**src/rtl/hier_node_seq_if.sv**
```systemverilog
`default_nettype none
// ============================================================================
// Module   : hier_node_seq_if
// Purpose  : Bundles the parent handshake and child channel signals of one
//            hierarchy-tree node so a level of the tree connects with a
//            single port.
// Modports : slave  - the node controller (hier_node_seq)
//            master - the parent plus the child completion sources
// Signals  : start_i       parent start request (1-cycle)
//            child_en_i    per-child enable, latched on accepted start
//            child_start_o per-child launch pulse
//            child_done_i  per-child completion (pulse or level)
//            busy_o        node is working on a start
//            done_o        1-cycle completion pulse to the parent
//            active_idx_o  child awaited in sequential mode, else 0
//            err_o         sticky timeout flag
// Revision : 1.0 - initial release
// ============================================================================
interface hier_node_seq_if #(
    parameter int NUM_CHILDREN = 15,
    parameter int IDX_W        = (NUM_CHILDREN > 1) ? $clog2(NUM_CHILDREN) : 1
);
    logic                    start_i;
    logic [NUM_CHILDREN-1:0] child_en_i;
    logic [NUM_CHILDREN-1:0] child_start_o;
    logic [NUM_CHILDREN-1:0] child_done_i;
    logic                    busy_o;
    logic                    done_o;
    logic [IDX_W-1:0]        active_idx_o;
    logic                    err_o;

    modport slave (
        input  start_i,
        input  child_en_i,
        input  child_done_i,
        output child_start_o,
        output busy_o,
        output done_o,
        output active_idx_o,
        output err_o
    );

    modport master (
        output start_i,
        output child_en_i,
        output child_done_i,
        input  child_start_o,
        input  busy_o,
        input  done_o,
        input  active_idx_o,
        input  err_o
    );
endinterface
`default_nettype wire

```
**src/rtl/hier_node_seq.sv**
```systemverilog
`default_nettype none
// ============================================================================
// Module   : hier_node_seq
// Purpose  : Parametrised hierarchy-tree node controller. Accepts a start
//            token from its parent, launches the enabled children either one
//            at a time in index order (SEQUENTIAL=1) or all together
//            (SEQUENTIAL=0), collects their completions and returns a single
//            done pulse upward.
// Ports    : clk   - rising-edge clock
//            rst_n - asynchronous active-low reset, synchronous release
//            bus   - hier_node_seq_if.slave (start/enable/done handshakes,
//                    busy, active index, error flag)
// Options  : HIER_NODE_TIMEOUT_EN - when defined, each launch is bounded by
//            TIMEOUT_CYCLES wait cycles; on expiry err_o sets and the node
//            completes normally, abandoning unseen children. When undefined
//            WAIT is unbounded and err_o is tied low.
// Revision : 1.0 - initial release
// ============================================================================
module hier_node_seq #(
    parameter int NUM_CHILDREN   = 15,
    parameter int IDX_W          = (NUM_CHILDREN > 1) ? $clog2(NUM_CHILDREN) : 1,
    parameter bit SEQUENTIAL     = 1'b1,
    parameter int TIMEOUT_CYCLES = 1024
) (
    input  logic           clk,
    input  logic           rst_n,
    hier_node_seq_if.slave bus
);

    if (NUM_CHILDREN < 1 || NUM_CHILDREN > 64 || TIMEOUT_CYCLES < 1) begin : g_param_check
        $error("hier_node_seq: NUM_CHILDREN or TIMEOUT_CYCLES out of range");
    end

    typedef enum logic [1:0] {
        S_IDLE   = 2'd0,
        S_LAUNCH = 2'd1,
        S_WAIT   = 2'd2,
        S_DONE   = 2'd3
    } state_t;

    state_t                  state_q, state_d;
    logic [NUM_CHILDREN-1:0] mask_q, mask_d;
    logic [NUM_CHILDREN-1:0] seen_q, seen_d;
    logic [NUM_CHILDREN-1:0] child_start_q, child_start_d;
    logic                    busy_q, busy_d;
    logic                    done_q, done_d;
    logic [IDX_W-1:0]        active_idx_q, active_idx_d;

    logic [NUM_CHILDREN-1:0] w_pending;
    logic [IDX_W-1:0]        w_next_idx;

`ifdef HIER_NODE_TIMEOUT_EN
    logic [31:0]             wait_cnt_q, wait_cnt_d;
    logic                    err_q, err_d;
`endif

    // Lowest-index enabled child that has not completed yet. Scanning from the
    // top down lets the last hit (the lowest index) win.
    always_comb begin
        w_pending  = mask_q & ~seen_q;
        w_next_idx = '0;
        for (int i = NUM_CHILDREN - 1; i >= 0; i--) begin
            if (w_pending[i]) begin
                w_next_idx = IDX_W'(i);
            end
        end
    end

    always_comb begin
        state_d       = state_q;
        mask_d        = mask_q;
        seen_d        = seen_q;
        child_start_d = '0;
        busy_d        = busy_q;
        done_d        = 1'b0;
        active_idx_d  = active_idx_q;
`ifdef HIER_NODE_TIMEOUT_EN
        wait_cnt_d    = wait_cnt_q;
        err_d         = err_q;
`endif

        case (state_q)
            S_IDLE: begin
                if (bus.start_i) begin
                    mask_d       = bus.child_en_i;
                    seen_d       = '0;
                    busy_d       = 1'b1;
                    active_idx_d = '0;
`ifdef HIER_NODE_TIMEOUT_EN
                    err_d        = 1'b0;
`endif
                    // An empty enable set has nothing to launch.
                    state_d      = (|bus.child_en_i) ? S_LAUNCH : S_DONE;
                end
            end

            S_LAUNCH: begin
`ifdef HIER_NODE_TIMEOUT_EN
                wait_cnt_d = '0;
`endif
                if (SEQUENTIAL) begin
                    child_start_d[w_next_idx] = 1'b1;
                    active_idx_d              = w_next_idx;
                end else begin
                    child_start_d = mask_q;
                end
                state_d = S_WAIT;
            end

            S_WAIT: begin
                // Completions of unmasked children never reach the seen vector;
                // a done coincident with its launch pulse is captured here too.
                seen_d = seen_q | (bus.child_done_i & mask_q);
                if (SEQUENTIAL) begin
                    if (seen_d[active_idx_q]) begin
                        state_d = (|(mask_q & ~seen_d)) ? S_LAUNCH : S_DONE;
                    end
                end else if ((seen_d & mask_q) == mask_q) begin
                    state_d = S_DONE;
                end
`ifdef HIER_NODE_TIMEOUT_EN
                if (state_d == S_WAIT) begin
                    wait_cnt_d = wait_cnt_q + 32'd1;
                    if (wait_cnt_d == 32'(TIMEOUT_CYCLES)) begin
                        err_d   = 1'b1;
                        state_d = S_DONE;
                    end
                end
`endif
                if (state_d == S_DONE) begin
                    active_idx_d = '0;
                end
            end

            S_DONE: begin
                busy_d  = 1'b0;
                done_d  = 1'b1;
                state_d = S_IDLE;
            end

            default: begin
                state_d = S_IDLE;
            end
        endcase
    end

    always_ff @(posedge clk or negedge rst_n) begin
        if (!rst_n) begin
            state_q       <= S_IDLE;
            mask_q        <= '0;
            seen_q        <= '0;
            child_start_q <= '0;
            busy_q        <= 1'b0;
            done_q        <= 1'b0;
            active_idx_q  <= '0;
        end else begin
            state_q       <= state_d;
            mask_q        <= mask_d;
            seen_q        <= seen_d;
            child_start_q <= child_start_d;
            busy_q        <= busy_d;
            done_q        <= done_d;
            active_idx_q  <= active_idx_d;
        end
    end

`ifdef HIER_NODE_TIMEOUT_EN
    always_ff @(posedge clk or negedge rst_n) begin
        if (!rst_n) begin
            wait_cnt_q <= '0;
            err_q      <= 1'b0;
        end else begin
            wait_cnt_q <= wait_cnt_d;
            err_q      <= err_d;
        end
    end

    assign bus.err_o = err_q;
`else
    assign bus.err_o = 1'b0;
`endif

    // All outputs come straight from registers, so they are glitch-free and
    // drop to zero as soon as reset asserts.
    assign bus.child_start_o = child_start_q;
    assign bus.busy_o        = busy_q;
    assign bus.done_o        = done_q;
    assign bus.active_idx_o  = active_idx_q;

endmodule
`default_nettype wire

```
**src/flat_wrapper.sv**
```systemverilog
// flat-port wrapper written by rule: the top's interface ports become plain ports
module hier_node_seq_flat 
#(
    parameter int NUM_CHILDREN   = 15,
    parameter int IDX_W          = (NUM_CHILDREN > 1) ? $clog2(NUM_CHILDREN) : 1,
    parameter bit SEQUENTIAL     = 1'b1,
    parameter int TIMEOUT_CYCLES = 1024
)
  (clk, rst_n, bus_start_i, bus_child_en_i, bus_child_done_i, bus_child_start_o, bus_busy_o, bus_done_o, bus_active_idx_o, bus_err_o);
  hier_node_seq_if #(.NUM_CHILDREN(NUM_CHILDREN), .IDX_W(IDX_W)) bus_i ();
  input  logic clk;
  input  logic rst_n;
  input wire logic [$bits(bus_i.start_i)-1:0] bus_start_i;
  input wire logic [$bits(bus_i.child_en_i)-1:0] bus_child_en_i;
  input wire logic [$bits(bus_i.child_done_i)-1:0] bus_child_done_i;
  output wire logic [$bits(bus_i.child_start_o)-1:0] bus_child_start_o;
  output wire logic [$bits(bus_i.busy_o)-1:0] bus_busy_o;
  output wire logic [$bits(bus_i.done_o)-1:0] bus_done_o;
  output wire logic [$bits(bus_i.active_idx_o)-1:0] bus_active_idx_o;
  output wire logic [$bits(bus_i.err_o)-1:0] bus_err_o;
  assign bus_i.start_i = bus_start_i;
  assign bus_i.child_en_i = bus_child_en_i;
  assign bus_i.child_done_i = bus_child_done_i;
  assign bus_child_start_o = bus_i.child_start_o;
  assign bus_busy_o = bus_i.busy_o;
  assign bus_done_o = bus_i.done_o;
  assign bus_active_idx_o = bus_i.active_idx_o;
  assign bus_err_o = bus_i.err_o;
  hier_node_seq #(.NUM_CHILDREN(NUM_CHILDREN), .IDX_W(IDX_W), .SEQUENTIAL(SEQUENTIAL), .TIMEOUT_CYCLES(TIMEOUT_CYCLES)) u_core (.clk(clk), .rst_n(rst_n), .bus(bus_i));
endmodule
```
**config.mk**
```make
export PLATFORM = asap7
export DESIGN_NAME = hier_node_seq_flat
export DESIGN_NICKNAME = d
export VERILOG_FILES = /design/src/rtl/hier_node_seq_if.sv /design/src/rtl/hier_node_seq.sv /design/src/flat_wrapper.sv
export SDC_FILE = /design/constraint.sdc
export NUM_CORES = 1
export LEC_CHECK = 0
export ABC_AREA = 1
export BUFFER_PORTS_ARGS = -buffer_cell BUFx2_ASAP7_75t_R
export CORE_MARGIN = 0.75
export CORE_UTILIZATION = 60
export CORNER = TC
export CTS_CLUSTER_DIAMETER = 50
export DETAILED_ROUTE_END_ITERATION = 8
export PLACE_DENSITY = 0.85
export SLEW_MARGIN = 0
export SYNTH_ARGS = -nofsm -noshare
export SYNTH_HDL_FRONTEND = slang
export SYNTH_SLANG_ARGS = --single-unit
```
**constraint.sdc**
```tcl
# times in ps, capacitances in fF
create_clock -name clk -period 480 [get_ports clk]
set_input_delay 144 -clock clk [delete_from_list [all_inputs] [get_ports clk]]
set_output_delay 144 -clock clk [all_outputs]
set_load 1 [all_outputs]
```
Word-level counts from Yosys, hierarchy flattened
Cells that the tools add are included.
{ "op_classes": {"eq_ne": 6, "muxes": 34, "bitwise": 6, "n_reduce_logical": 11, "order_cmp": 3} }
{ "op_table": {"columns": ["cell", "n"], "rows": [
  ["two-way mux 4 bit", 17],
  ["bitwise AND 15 bit", 3],
  ["two-way mux 15 bit", 2],
  ["NOT 15 bit", 2],
  ["one-hot mux 15 bit (2 select lines)", 1],
  ["OR reduction 15 bit", 2],
  ["bitwise OR 15 bit", 1],
  ["one-hot mux 4 bit (3 select lines)", 1],
  ["< comparator 4 x 5 -> 1 bit (second input constant)", 2],
  ["two-way mux 2 bit", 5],
  ["one-hot mux 2 bit (4 select lines)", 1],
  ["equality test 2 bit (second input constant)", 3],
  ["AND reduction 2 bit", 3],
  ["binary-select mux 1 bit (select 4 bit)", 1],
  ["demux 1 bit (select 4 bit)", 1],
  ["greater-or-equal comparator 4 x 1 -> 1 bit (second input constant)", 1],
  ["two-way mux 1 bit", 4],
  ["nonzero test 2 bit", 2],
  ["AND reduction 3 bit", 1],
  ["nonzero test 3 bit", 1],
  ["equality test 2 x 1 -> 1 bit (second input constant)", 1],
  ["logical NOT 2 bit", 1],
  ["!= test 2 x 1 -> 1 bit (second input constant)", 1],
  ["!= test 2 bit (second input constant)", 1],
  ["other kinds (2)", 2]
]} }
{ "totals": {"ff_bits": 53, "output_inout_bits": 22, "inputBits": 33} }

Longest topological paths before layout
Gate-level depths: netlist (run 1).
{ "logic_depth": {"word_depth": 22, "depth_mapped": 11, "depth_no_buf": 11} }

Worst setup path after synthesis (run 1)
OpenSTA, ideal clock, no wires.
{ "synth_timing": {"kind": "in2reg", "start": "input port bus_child_done_i[13]", "end": "register u_core.active_idx_q[3] (netlist: u_core.bus.active_idx_o[3])", "path_stages": 9, "t_arrival_ps": 301.3, "setup_time_ps": 28.5, "n_path_buf": 0, "path_slack_ps": 150.2, "cell_sequence": "INVx1 OA21x2 NAND2x1 AO21x1 AOI21x1 OAI21x1 AOI21x1 NOR2x1 OAI21x1"} }
{ "synth_between": {"elab_chain_len": 11} }
{ "synth_lines": {"columns": ["item", "line_no", "source"], "rows": [
  ["start: declaration", "flat_wrapper.sv:15", "input wire logic [$bits(bus_i.child_done_i)-1:0] bus_child_done_i;"],
  ["bitwise AND 15 bit (*)", "hier_node_seq.sv:113", "seen_d = seen_q | (bus.child_done_i & mask_q);"],
  ["bitwise OR 15 bit (*)", "hier_node_seq.sv:113", null],
  ["NOT 15 bit", "hier_node_seq.sv:116", "state_d = (|(mask_q & ~seen_d)) ? S_LAUNCH : S_DONE;"],
  ["bitwise AND 15 bit", "hier_node_seq.sv:116", null],
  ["OR reduction 15 bit", "hier_node_seq.sv:116", null],
  ["two-way mux 2 bit", "hier_node_seq.sv:116", null],
  ["two-way mux 2 bit (*)", "hier_node_seq.sv:115", "if (seen_d[active_idx_q]) begin"],
  ["two-way mux 2 bit (*)", "hier_node_seq.sv:82", "case (state_q)"],
  ["equality test 2 bit (*)", "hier_node_seq.sv:130", "if (state_d == S_DONE) begin"],
  ["!= test 2 x 1 -> 1 bit (no line) (*)", null, null],
  ["AND reduction 3 bit (no line) (*)", null, null],
  ["end signal: assignment", "hier_node_seq.sv:163", "active_idx_q <= active_idx_d;"],
  ["end: declaration", "hier_node_seq.sv:47", "logic [IDX_W-1:0] active_idx_q, active_idx_d;"]
]} }
Mark *: on every way between the ends. The rest lies on a longest branch, timed or not. The select of a mux whose other input is x is not followed.
A chain may end at the register's enable or synchronous reset.

Worst setup path after layout (run 1)
{ "layout_timing": {"start": "register u_core.active_idx_q[0] (netlist: u_core.bus.active_idx_o[0])", "end": "output port bus_active_idx_o[0]"} }
{ "layout_lines": {"columns": ["item", "line_no", "source"], "rows": [
  ["end: declaration", "flat_wrapper.sv:19", "output wire logic [$bits(bus_i.active_idx_o)-1:0] bus_active_idx_o;"]
]} }
No word-level cell between the ends.

==> results of run 1 <==
layer usage:
layer | track usage, % | vias up | part of all wire [%]
M7 | 0 | - | 0
M6 | 0 | 0 | 0
M5 | 2.34 | 0 | 2.7
M4 | 2.32 | 30 | 7.0
M3 | 21.3 | 148 | 52
M2 | 22.7 | 1729 | 38
M1 | - | 1279 | -
cell usage in the layout (no fill, tap or decap), types with 2 or more instances in the layout:
cell / Yosys / final
AND4x1: 3 / 3
OR3x2: 2 / 2
INVx3: 5 / 7
NOR2x2: 9 / 9
INVx2: 6 / 6
NAND2x1: 19 / 19
TIEHIx1: 1 / 53
AND3x1: 4 / 4
NOR2x1: 63 / 63
OR5x1: 2 / 2
DFFASRHQNx1: 53 / 53
BUFx2: 7 / 58
INVx1: 65 / 65
OR4x1: 2 / 2
AOI21x1: 17 / 17
OAI21x1: 22 / 22
NAND3x1: 2 / 2
OR3x1: 13 / 13
AO21x1: 39 / 39
AND2x2: 11 / 11
OA21x2: 8 / 8
per-stage QoR:
step	hold WS (ps)	cell area (sq um)	utilization, %	setup WS, ps
after floorplan	61.5	48.8	-	150
after global placement	65.7	53.8	71.2	124
after detailed placement	66.4	53.8	71.2	120
after CTS	65.5	54.5	72.1	86.7
after global routing	68.4	54.5	72.1	72.9
final	66.2	54.5	72.1	86.6
sequential cells by signal (all words and copies together), names as in the netlist:
register                  cells
u_core.bus.busy_o             1
u_core.bus.active_idx_o       4
u_core.bus.done_o             1
u_core.mask_q                15
u_core.seen_q                15
u_core.state_q                2
u_core.bus.child_start_o     15
logic make-up (layout without fill, tap and decap cells):
logic type,Yosys count,after routing,share of synthesized area [%]
buffers and inverters,85,138,9.37
AO/OA/AOI/OAI,88,88,19.5
other,2,54,0.188
AND/OR/NAND/NOR,134,134,27.7
flip-flops,53,53,43.2
path summary, 6_finish.rpt:
path                       depth (start not counted)                          to                       start  slack (ps)
min in group asynchronous                          1            u_core.mask_q[9]                       rst_n         116
min reg2reg                                        1  u_core.bus.active_idx_o[3]  u_core.bus.active_idx_o[3]          66
max in group asynchronous                          1           u_core.seen_q[11]                       rst_n         303
max                                                2         bus_active_idx_o[0]  u_core.bus.active_idx_o[0]          87
min                                                1  u_core.bus.active_idx_o[3]  u_core.bus.active_idx_o[3]          66
max reg2reg                                        8  u_core.bus.active_idx_o[1]  u_core.bus.active_idx_o[0]         154
layout make-up:
type                            count  area [sq um]
Multi-Input combinational cell    222          22.0
Fill cell                         416          21.1
Sequential cell                    53          20.1
Timing Repair Buffer               54          3.95
Inverter                           76          3.56
Tie cell                           54          2.36
Tap cell                           64          1.87
Clock buffer                        6         0.569
Clock inverter                      2         0.146
power by group through the flow:
stage	Combinational, mW	Clock (mW)	Sequential [mW]
final	0.446	0.0621	0.216
after CTS	0.445	0.0627	0.216
after global routing	0.470	0.0661	0.220
after floorplan	0.403	0	0.208
after detailed placement	0.445	0	0.220
after global placement	0.439	0	0.219
==> results.md, run 1 <==
- Clk slew on worst S/H paths: 48 ps
- Post-CTS Hold Fix Bufs: 0
- Worst hold path type: register to register
- Post-Syn Instances: 362
- WL M3: 425 microns
- Number of DRC markers in iteration 0: 71
- Internal power: 0.359 mW
- #FFs+latches synth: 53
- Largest net degree at the start of global routing: 54
- Sw Pwr: 0.365 mW
- Worst Tran Pin Value: 243 ps
- Synth area leaders: DFFASRHQNx1, NOR2x1, AO21x1
- Critical-path top delay cell: DFFASRHQNx1
- Top post-synthesis cells by count: INVx1, NOR2x1, DFFASRHQNx1, AO21x1, OAI21x1
- Setup bufs post-CTS: 0
- Die ar.: 106 sq um
- Tot GR Track Use: 10.0%
- Skew-Pair Late Insertion Delay: 59 ps
- YS warnings: 1
- Delay-heaviest family, CP: flip-flops
- Peak Freq: 2540 MHz
- Root cell of the clock tree: BUFx2
- Run status: complete, no violations
- Core area: 75.6 sq um
- Post-route DRC: 0
- Cells along the critical path: INVx2, BUFx2
- Max incr delay on CP: 102 ps
- Power Total: 0.724 mW
- Via/cell ratio: 6.00
- Vias in the first global route: 3,106
- Std-Cell Rows: 32
- Sequential power share: 29.8%
- First-pass DRT Iterations: 3
- First-pass GRT wire length: 1400 microns
- Share of cells above drive strength 1: 23.1%
- Most frequent cell after synthesis: INVx1
- Power share of the combinational group: 61.6%
- Clk pwr share: 8.6%
- Area leader, netlist: DFFASRHQNx1
- CTS tree: built
- Initial Utilization: 61.6%
- Synth cell types: 29
- Max-slew violations: 0
- Longest Clk Path Bufs: 2
- Overflow after GRT: 0
- Die X: 10.3 microns
- Half-perimeter wire length after placement: 673 microns
- Startpoint types: register
- Final Hold Fails: 0
- Die Ht: 10.3 microns
- Period utilization: 81.9%
- Total clock sinks: 53
- Resized cells post-CTS: 0
- Vias: 3,186
- Crit-path max FO: 11
- Synth async-reset ratio: 100%
- WP buf/inv: 2
- Top FF cell, synth: DFFASRHQNx1
- Setup TNS: 0 ps
- RSZ-0062 raised after global routing: false
- Setup-failing EPs final: 0
- Max cap viols: 0
- Final ANT Viol Nets: 0
- WL M4: 57 microns
- Nets: 499
- WL final: 812 microns
- Critical Path AT: 249 ps
- Area delta synth->final: 17.2%
- Antenna cell count: 0
- Clock Skew: 6.77 ps
- Crit path kind: register to output port
- Switching part of the total power: 50.4%
- Share of the synthesized area in the top cell type: 43.2%
- H-Tree Depth: 2
- M2 WL: 306 microns
- Seq/Total Area, Yosys: 43.2%
- Critical Path RT: 336 ps
- Cell Count, Final, Fillers Out: 531
- Max IR drop VDD: 0.00386 V
- Worst relative slew slack: 24.0%
- Cell Area, Synth: 46.5 sq um
- RD Place Congestion: 0.576
- Final worst path period need: 393 ps
- Mapped Avg Cell Area: 0.129 sq um
- Leak Pwr: 34.5 nW
- Number of buffers added on ports: 53
- Drt wl/cell: 1.53 microns
- I/O Pins: 55
- Placed Cells: 523
- CP endpoint kind: output port
- P per Cell Area: 13,300 nW/um^2
- CTS buffer count: 5
(Power assumes the default switching activity.)
==> run 2, diff against run 1 <==
CORE_UTILIZATION = 52   (was 60)
PLACE_DENSITY = 0.78   (was 0.85)
clock period = 330 ps   (was 480 ps; I/O delays follow)
==> run 2 against run 1 <==
- worst setup slack got worse by 69 ps
- combinational power increased by 48%
- flip-flop and latch count unchanged
- routed wire length decreased by 0.25%
- critical path type unchanged
- highest routed layer unchanged
- critical path depth did not move
- clock skew rose by 0.72 ps
==> results.md, run 2 (same netlist as run 1, synthesis figures left out) <==
- Run status: complete, no violations (unchanged)
- Std-Cell Rows: 34 (was 32)
- Drt wl/cell: 1.51 microns (was 1.53 microns)
- Core area: 86.8 sq um (was 75.6 sq um)
- FF-to-FF Start: u_core.mask_q[13] (was u_core.bus.active_idx_o[0])
- Clock Skew: 7.49 ps (was 6.77 ps)
- Crit path kind: register to output port (unchanged)
- Worst Tran Pin Value: 148 ps (was 243 ps)
- Share of cells above drive strength 1: 23.6% (was 23.1%)
- Die ar.: 120 sq um (was 106 sq um)
- Longest Clk Path Bufs: 2 (unchanged)
- Total clock sinks: 53 (unchanged)
- RSZ-0062 raised after global routing: false (unchanged)
- Die X: 11.0 microns (was 10.3 microns)
- Post-route DRC: 0 (unchanged)
- Worst reg2reg path depth: 8 (unchanged)
- Antenna cell count: 0 (unchanged)
- Clk slew on worst S/H paths: 49 ps (was 48 ps)
- R2R Setup Slk: 24 ps (was 154 ps)
- RD Place Congestion: 0.555 (was 0.576)
- Number of buffers added on ports: 53 (unchanged)
- CP endpoint kind: output port (unchanged)
- Post-CTS Hold Fix Bufs: 0 (unchanged)
- Most frequent cells in the layout: INVx1, NOR2x1, BUFx2, DFFASRHQNx1, TIEHIx1 (unchanged)
- Critical Path RT: 231 ps (was 336 ps)
- Max IR drop VDD: 0.00472 V (was 0.00386 V)
- Skew-Pair Late Insertion Delay: 60 ps (was 59 ps)
- WL final: 810 microns (was 812 microns)
- Area delta synth->final: 18.1% (was 17.2%)
- First-pass GRT wire length: 1400 microns (about the same)
- GR peak layer: M2 (unchanged)
- CTS tree: built (unchanged)
- Final worst path period need: 313 ps
- Nets: 502 (was 499)
- I/O Pins: 55 (unchanged)
- CTS buffer count: 5 (unchanged)
- Final core occ: 63.3% (was 72.1%)
- Most common cell after layout, fill and taps aside: INVx1 (unchanged)
- Setup TNS: 0 ps (unchanged)
- Largest net degree at the start of global routing: 32 (was 54)
- Half-perimeter wire length after placement: 670 microns (was 673 microns)
- Vias in the first global route: 3,123 (was 3,106)
- Vias: 3,151 (was 3,186)
- Worst r2r dst: u_core.bus.child_start_o[4] (was u_core.bus.active_idx_o[1])
- Startpoint types: register (unchanged)
- Die Ht: 11.0 microns (was 10.3 microns)
- Number of DRC markers in iteration 0: 82 (was 71)
- Peak Freq: 3200 MHz
- Overflow after GRT: 0 (unchanged)
- Crit-path max FO: 4 (was 11)
- Tot GR Track Use: 8.84% (was 10.0%)
- Via/cell ratio: 5.86 (was 6.00)
- Leak Pwr: 34.9 nW (was 34.5 nW)
- Setup bufs post-CTS: 0 (unchanged)
- Root cell of the clock tree: BUFx2 (unchanged)
- Grt M4 use: 2.23% (was 2.32%)
- Worst relative slew slack: 53.7% (was 24.0%)
- Resized cells post-CTS: 0 (unchanged)
- Period utilization: 94.7%
- Max-slew violations: 0 (unchanged)
- Final ANT Viol Nets: 0 (unchanged)
- First-pass DRT Iterations: 3 (unchanged)
- P per Cell Area: 19,200 nW/um^2 (was 13,300 nW/um^2)
- Max cap viols: 0 (unchanged)
- Grt M3 use: 18.7% (was 21.3%)
- H-Tree Depth: 2 (unchanged)
- Setup-failing EPs final: 0 (unchanged)
- Worst hold path type: input pin to async pin (was register to register)
- Critical Path AT: 214 ps (was 249 ps)
- Initial Utilization: 53.6% (was 61.6%)
- Final Hold Fails: 0 (unchanged)
- GR Util M2: 20.0% (was 22.7%)
[run 2: cell count changes in the layout (fill, tap and decap cells not counted), sizes merged]
| cell | change |
|---|---|
| BUF | +3 |
[run 2: metal layers]
layer / wire, microns / vias up
M5: 20 / 0
M4: 62 / 30
M1: - / 1285
M2: 307 / 1687
M3: 420 / 149
M6: 0 / 0
M7: 0 / -
[run 2: where the power goes]
group          switching, mW  internal (mW)
logic                  0.406          0.252
clock network         0.0606         0.0286
registers             0.0655          0.244
[run 2: stage by stage]
stage                     instances  hold slack (ps)  total power [mW]  instance area (sq um)  setup slack (ps)
final                           538             48.8              1.06                   55.0              17.4
after detailed placement        530             65.0             0.974                   54.3              14.4
after CTS                       538             50.6              1.06                   55.0              13.5
after global routing            538             47.0              1.10                   55.0              3.17
after global placement          530             65.5             0.966                   54.3              19.3
after floorplan                 414             61.5             0.890                   48.8              45.2
[run 2: how the worst max path moves through the flow]
| stage | from | end | slack (ps) | cells after the start |
|---|---|---|---|---|
| final | u_core.bus.active_idx_o[2] | bus_active_idx_o[2] | 17 | 2 |
| after global routing | u_core.bus.active_idx_o[2] | bus_active_idx_o[2] | 3 | 2 |
| after CTS | u_core.bus.active_idx_o[2] | bus_active_idx_o[2] | 14 | 2 |
| after detailed placement | bus_child_done_i[13] | u_core.bus.active_idx_o[3] | 14 | 10 |
| after global placement | bus_child_done_i[9] | u_core.bus.active_idx_o[3] | 19 | 10 |
| after floorplan | bus_child_done_i[13] | u_core.bus.active_idx_o[3] | 45 | 9 |
[run 2: worst max-delay path: stages, from the launching register on]
cell and delay, ps:
DFFASRHQNx1 84, INVx1 41, BUFx2 30
[run 2: cell type report]
class	instances	area, sq um
Timing Repair Buffer	57	4.27
Sequential cell	53	20.1
Multi-Input combinational cell	222	22.0
Clock buffer	6	0.539
Clock inverter	2	0.160
Fill cell	510	31.8
Tap cell	68	1.98
Tie cell	54	2.36
Inverter	76	3.56
